## src/rtl/fifo_wr_arbiter.sv

```systemverilog
// Round-robin write arbiter: NREQ valid/ready requesters share one FIFO write port.
// Burst ownership is capped at MAX_BURST beats; a credit counter mirrors FIFO free space.
module fifo_wr_arbiter #(
   parameter int NREQ      = 4,
   parameter int WIDTH     = 8,
   parameter int DEPTH     = 8,
   parameter int MAX_BURST = 4,
   localparam int IW = $clog2(NREQ),
   localparam int CW = $clog2(DEPTH) + 1,
   localparam int BW = $clog2(MAX_BURST + 1)
) (
   input  logic                    clk,
   input  logic                    rst,
   input  logic [NREQ-1:0]         req_valid,
   input  logic [NREQ*WIDTH-1:0]   req_data,
   output logic [NREQ-1:0]         req_ready,
   output logic                    fifo_wr_en,
   output logic [WIDTH-1:0]        fifo_din,
   input  logic                    fifo_full,
   input  logic                    fifo_rd_en,
   input  logic                    fifo_empty,
   output logic [IW-1:0]           grant_id,
   output logic                    busy,
   output logic [CW-1:0]           credits
);

   typedef enum logic {IDLE, GRANT} state_t;

   state_t           r_state;
   logic [IW-1:0]    r_rr_ptr;
   logic [IW-1:0]    r_grant_id;
   logic [BW-1:0]    r_beat_cnt;
   logic [CW-1:0]    r_credits;
   logic             r_busy;
   logic             r_wr_en;
   logic [WIDTH-1:0] r_din;

   logic [IW-1:0]    w_rot_idx [NREQ];
   logic [WIDTH-1:0] w_req_data [NREQ];
   logic             w_can_write;
   logic             w_owner_valid;
   logic             w_accept;
   logic             w_cred_inc;
   logic             w_pick_found;
   logic [IW-1:0]    w_pick_idx;
   logic [IW-1:0]    w_next_ptr;

   // w_rot_idx[k] is the requester k places after rr_ptr, wrapped mod NREQ
   genvar gi;
   generate
      for (gi = 0; gi < NREQ; gi++) begin : g_req
         logic [IW:0] w_sum;
         assign w_sum          = {1'b0, r_rr_ptr} + (IW+1)'(gi);
         assign w_rot_idx[gi]  = (w_sum >= (IW+1)'(NREQ)) ? IW'(w_sum - (IW+1)'(NREQ))
                                                          : w_sum[IW-1:0];
         assign w_req_data[gi] = req_data[gi*WIDTH +: WIDTH];
      end
   endgenerate

   assign w_can_write   = (r_credits != '0) && !fifo_full;
   assign w_owner_valid = req_valid[r_grant_id];
   assign w_accept      = (r_state == GRANT) && w_owner_valid && w_can_write;
   assign w_cred_inc    = fifo_rd_en && !fifo_empty;
   assign w_next_ptr    = (r_grant_id == IW'(NREQ - 1)) ? '0 : r_grant_id + 1'b1;

   // Scan from the farthest offset down so the closest valid requester wins
   always_comb begin
      w_pick_found = 1'b0;
      w_pick_idx   = '0;
      for (int k = NREQ - 1; k >= 0; k--) begin
         if (req_valid[w_rot_idx[k]]) begin
            w_pick_found = 1'b1;
            w_pick_idx   = w_rot_idx[k];
         end
      end
   end

   always_comb begin
      req_ready = '0;
      if (r_state == GRANT && w_can_write)
         req_ready[r_grant_id] = 1'b1;
   end

   always_ff @(posedge clk or posedge rst) begin
      if (rst) begin
         r_state    <= IDLE;
         r_rr_ptr   <= '0;
         r_grant_id <= '0;
         r_beat_cnt <= '0;
         r_credits  <= CW'(DEPTH);
         r_busy     <= 1'b0;
         r_wr_en    <= 1'b0;
         r_din      <= '0;
      end else begin
         r_wr_en <= w_accept;
         if (w_accept)
            r_din <= w_req_data[r_grant_id];

         if (w_cred_inc && !w_accept)
            r_credits <= r_credits + 1'b1;
         else if (!w_cred_inc && w_accept)
            r_credits <= r_credits - 1'b1;

         case (r_state)
            IDLE: begin
               if (w_pick_found && w_can_write) begin
                  r_state    <= GRANT;
                  r_busy     <= 1'b1;
                  r_grant_id <= w_pick_idx;
                  r_beat_cnt <= '0;
               end
            end
            GRANT: begin
               if (!w_owner_valid) begin
                  r_state  <= IDLE;
                  r_busy   <= 1'b0;
                  r_rr_ptr <= w_next_ptr;
               end else if (w_accept) begin
                  r_beat_cnt <= r_beat_cnt + 1'b1;
                  if (r_beat_cnt == BW'(MAX_BURST - 1)) begin
                     r_state  <= IDLE;
                     r_busy   <= 1'b0;
                     r_rr_ptr <= w_next_ptr;
                  end
               end
            end
            default: r_state <= IDLE;
         endcase
      end
   end

   assign fifo_wr_en = r_wr_en;
   assign fifo_din   = r_din;
   assign grant_id   = r_grant_id;
   assign busy       = r_busy;
   assign credits    = r_credits;

endmodule

```

## config.mk

```make
export PLATFORM = ihp-sg13g2
export DESIGN_NAME = fifo_wr_arbiter
export DESIGN_NICKNAME = d
export VERILOG_FILES = /design/src/rtl/fifo_wr_arbiter.sv
export SDC_FILE = /design/constraint.sdc
export NUM_CORES = 1
export LEC_CHECK = 0
export BUFFER_PORTS_ARGS = -buffer_cell sg13g2_buf_2
export CORE_MARGIN = 25
export CORE_UTILIZATION = 53
export CTS_CLUSTER_SIZE = 8
export DETAILED_ROUTE_END_ITERATION = 12
export GPL_ROUTABILITY_DRIVEN = 1
export PLACE_DENSITY_LB_ADDON = 0.08
export RECOVER_POWER = 25
export SLEW_MARGIN = 20
export SYNTH_ARGS = -nofsm -noshare
export SYNTH_HDL_FRONTEND = slang
export SYNTH_SLANG_ARGS = --single-unit
export TNS_END_PERCENT = 1
```

## constraint.sdc

```tcl
create_clock -name clk -period 1.6 [get_ports clk]
set_input_delay 0.32 -clock clk [delete_from_list [all_inputs] [get_ports clk]]
set_output_delay 0.32 -clock clk [all_outputs]
set_load 0.01 [all_outputs]
```

Word-level counts from Yosys, hierarchy flattened
Index checks and enable logic that the tools add are counted.

cells by class
  $add $sub $neg = 11
  magnitude comparators = 11
  eq/ne operators = 9
  mux-type cells = 48
  bitwise gates (word level) = 2
  reduce and logical (&&, ||, !) cells = 19

operators by type and width
  operator                                                     count
  two-way mux 2 bit                                            12
  two-way mux 1 bit                                            18
  binary-select mux 8 bit (select 2 bit)                       1
  two-way mux 8 bit                                            2
  less-than comparator 2 x 3 -> 1 bit (second input constant)  5
  greater-or-equal comparator 3 bit (second input constant)    4
  two-way mux 4 bit                                            3
  binary-select mux 1 bit (select 2 bit)                       5
  logical AND 1 bit                                            9
  two-way mux 3 bit                                            3
  AND reduction 3 bit                                          3
  inequality test 2 x 1 -> 1 bit (second input constant)       4
  subtractor 2 x 1 -> 2 bit (second input constant)            4
  adder 2 x 2 -> 3 bit (second input constant)                 2
  inequality test 3 x 2 -> 1 bit (second input constant)       2
  case mux 3 bit (2 select lines)                              1
  adder 4 x 1 -> 4 bit (second input constant)                 1
  logical NOT 1 bit                                            4
  case mux 1 bit (2 select lines)                              2
  nonzero test 4 bit                                           1
  subtractor 4 x 1 -> 4 bit (second input constant)            1
  adder 2 x 1 -> 3 bit (second input constant)                 1
  adder 3 x 1 -> 3 bit (second input constant)                 1
  == test 3 x 2 -> 1 bit (second input constant)               1
  other kinds (10)                                             10

word-level totals
  register bits after elaboration = 22
  input port bits = 41
  output and inout bits = 20
  logic and storage cells = 108

Longest topological paths before layout
  depth after elaboration = 12
  mapped depth = 7
  gate-level depth less buffers = 6

Worst setup path before layout
OpenSTA, ideal clock, no wires.

  kind = in2out
  start point = in fifo_full
  end point = out req_ready[1]
  arrival = 811 ps
  required time = 1280 ps
  setup slack = 469 ps
  stages on the path = 4
  buffers on the path = 0
  cell sequence = nand2b_1 a21oi_1 nand2_1 nor2_1

between the ends
  longest elaborated chain between the ends = 4

RTL lines
  item               RTL line  RTL
  from (decl)        19        input logic fifo_full,
  logical NOT 1 bit  60        assign w_can_write = (r_credits != '0) && !fifo_full;
  logical AND 1 bit  60
  logical AND 1 bit  80        if (r_state == GRANT && w_can_write)
  two-way mux 4 bit  80
  to (decl)          16        output logic [NREQ-1:0] req_ready,

Every way passes these cells.

Worst setup path after layout
  start point = reg r_state
  end point = out req_ready[1]

between the ends
  longest elaborated chain between the ends = 2

RTL lines
  item                    RTL line  RTL
  from (decl)             29        state_t r_state;
  from (signal assigned)  86        r_state <= IDLE;
  from (signal assigned)  107       r_state <= GRANT;
  from (signal assigned)  115       r_state <= IDLE;
  logical AND 1 bit       80
  two-way mux 4 bit       80

Every way passes these cells.

==> flow_summary.yaml <==
status:
  run_status: "completed"
timing:
  fmax_ghz: 0.7325
  worst_slew_pin_slew_ps: 279.5
  maxSlewHeadroom_pct: 88.85
  period_needed_ps: 1365
  hold_viol: 0
  fin_tns_setup_ps: 0
  period_share_pct: 85.32
  finClkSkew_ps: 11.25
  report.final.slew_viol_count: 0
  rsz0062_at_grt: "no"
  setup_viol: 0
  drv_fanout: 0
critical_path:
  critPathKind: "reg -> out"
  reg2reg_depth: 6
  cp-end-kind: "primary output"
  critical_path_required_ps: 1280
  critPathMaxFanout: 7
  cp-startpoint: "r_state"
  reg2reg_slack_ps: 350
  endpoint: "req_ready[1]"
  crit_path_start_kind: "register"
  worstReg2RegStart: "grant_id[0]"
  worstPathArrival_ps: 1050
  r2r_end: "r_beat_cnt[1]"
global_route:
  grtUsageTotal_pct: 5.640
  grt_max_degree: 9
  grt_first_pass_wirelength_um: 8337
  grt_antenna_before_repair: 0
  grt_pass1_vias: 1208
  overflow: 0
finish:
  n_antenna_cell: 0
  layout-drive-gt1-share_pct: 39.47
  layout.cells.non_filler: 190
  synthToLayoutAreaGrowth_pct: 23.33
  finalNetCount: 231
clock_tree:
  ctsHtreeMaxLevel: 2
  cts_tree: "done"
  cts_buffers: 5
  clock_path_buffers: 2
  clock_latency_ps: 210
  cts_root_buffer: "buf_2"
  clkSlewWorstSetupHoldPaths_ps: 70
  cts.sinks: 22
placement:
  dp_cells: 183
  portBuffers: 60
  gp_congestion: 0.5552
  dp_hpwl_um: 4837
hold_path:
  hold_path_startpoint: "r_beat_cnt[1]"
  hold_class: "reg -> reg"
synth:
  syn_area_um2: 2419
  ys_ff_latch: 22
  synthCells: 121
  ys.flop_type: "dfrbpq_1"
  synth_area_per_cell_um2: 19.99
  synth_warnings: 1
  synth.top_cells.by_count: "22 x dfrbpq_1, 14 x mux2_1, 9 x inv_1, 9 x mux4_1"
  yosys.area.top_type: "dfrbpq_1"
  synth_area_leaders: "dfrbpq_1 45%, mux4_1 14%, mux2_1 11%, a21oi_1 3.0%, o21ai_1 3.0%"
  synth.top_cell.area_share_pct: 44.56
  ys_types: 30
  syn_nets: 162
  synth_most_common_cell: "dfrbpq_1"
  ys_seq_area_share_pct: 44.56
floorplanning:
  start_util_pct: 56.41
  rows: 17
  die_area_um2: 13820
  taps: 0
  die_y_um: 117.6
  coreArea_um2: 4287
  die_width_um: 117.6
  pin_count: 61
routing:
  wl_per_cell_um: 30.20
  drt-pass1-iter-count: 4
  drc_errors: 0
  ant_nets: 0
  viasPerCell: 6.100
  via_count: 1159
  dr.first_iter.drc_count: 88
  routed_wl_um: 5738
power_and_ir_drop:
  p_leak_nw: 98.71
  switching_power_w: 0.0007082
  swShare_pct: 29.06
  pwr-share-comb_pct: 42.3
  power_density_nw_per_um2: 816.9
  seqPwrFrac_pct: 50.1
  irDropWorstVdd_mv: 6.756
  p_int_w: 0.001729
  power.share.clock_pct: 7.6
run:
  drv_cap: 0
[layout by cell type, fill, tap and decap left out, types with 4 or more instances in the layout]
cell	count
mux2_1	14
nand2b_1	4
mux4_1	9
buf_2	66
nor2_1	7
dfrbpq_1	22
buf_1	6
inv_1	11
o21ai_1	8
nand3_1	5
a21oi_1	7
nand2_1	6
[repair_timing]
action | in CTS | in global routing
endpoints found under the setup margin | 0 | 1
gates resized for setup | 0 | 1
setup buffers | 0 | 0
hold buffers | 0 | 0
[cell families (layout without fill, tap and decap cells)]
group / Yosys count / in the layout / synth area share (%)
compound gates: 21 / 21 / 8.776
xor+xnor: 5 / 5 / 3.001
buf+inv: 16 / 85 / 6.527
flops: 22 / 22 / 44.56
mux: 23 / 23 / 24.68
simple gates: 34 / 34 / 12.45
[power by group through the flow]
| stage | logic [W] | registers [W] | clock network, W |
|---|---|---|---|
| finish | 0.00103 | 0.00122 | 0.000185 |
| global route | 0.00112 | 0.00125 | 0.000211 |
| CTS | 0.00104 | 0.00122 | 0.000187 |
| detailed placement | 0.00103 | 0.00124 | 0 |
| global placement | 0.00100 | 0.00123 | 0 |
| floorplan | 0.000749 | 0.00123 | 0 |
[stage by stage]
step	utilization (%)	setup slack (ps)	power (W)	cell area [um2]	hold WS (ps)
3_5_place_dp	68.13	181.4	0.002270	2921	294.3
2_1_floorplan	-	469.0	0.001983	2419	271.4
3_3_place_gp	68.13	241.6	0.002229	2921	284.4
6_report	69.57	234.8	0.002437	2983	314.2
4_1_cts	69.45	124.7	0.002449	2977	315.0
5_1_grt	69.57	124.0	0.002575	2983	334.7
[layout make-up]
| class | instances | area, um2 |
|---|---|---|
| clock inverter | 2 | 10.89 |
| timing repair buffer | 67 | 596.9 |
| multi-input combinational | 83 | 1188 |
| sequential | 22 | 1078 |
| fill | 213 | 1305 |
| inverter | 11 | 63.50 |
| clock buffer | 5 | 45.36 |
[worst min-delay path by stage]
stage / to / cells after the start
after CTS: r_beat_cnt[2] / 2
final: r_beat_cnt[1] / 1
after global placement: r_beat_cnt[1] / 1
after detailed placement: r_beat_cnt[2] / 2
after floorplan: r_beat_cnt[1] / 1
after global routing: r_beat_cnt[2] / 2
[flip-flops by register name (all words and copies together), names as in the netlist]
register    cells
fifo_din        8
credits         4
r_beat_cnt      3
grant_id        2
r_rr_ptr        2
busy            1
fifo_wr_en      1
r_state         1
[layer usage]
| metal | vias up | global-route usage [%] | routed length (um) |
|---|---|---|---|
| Metal4 | 0 | 0 | 154 |
| Metal2 | 529 | 13.94 | 2978 |
| Metal3 | 36 | 9.159 | 2604 |
| Metal1 | 594 | - | - |
| Metal5 | - | 0 | 0 |
[critical path: stages, from the launching register on]
cell and delay [ps]:
dfrbpq_1 270, nand2b_1 120, a21oi_2 170, nand2_1 110
nor2_1 70, buf_2 100
Power figures use the tool's default switching activity.
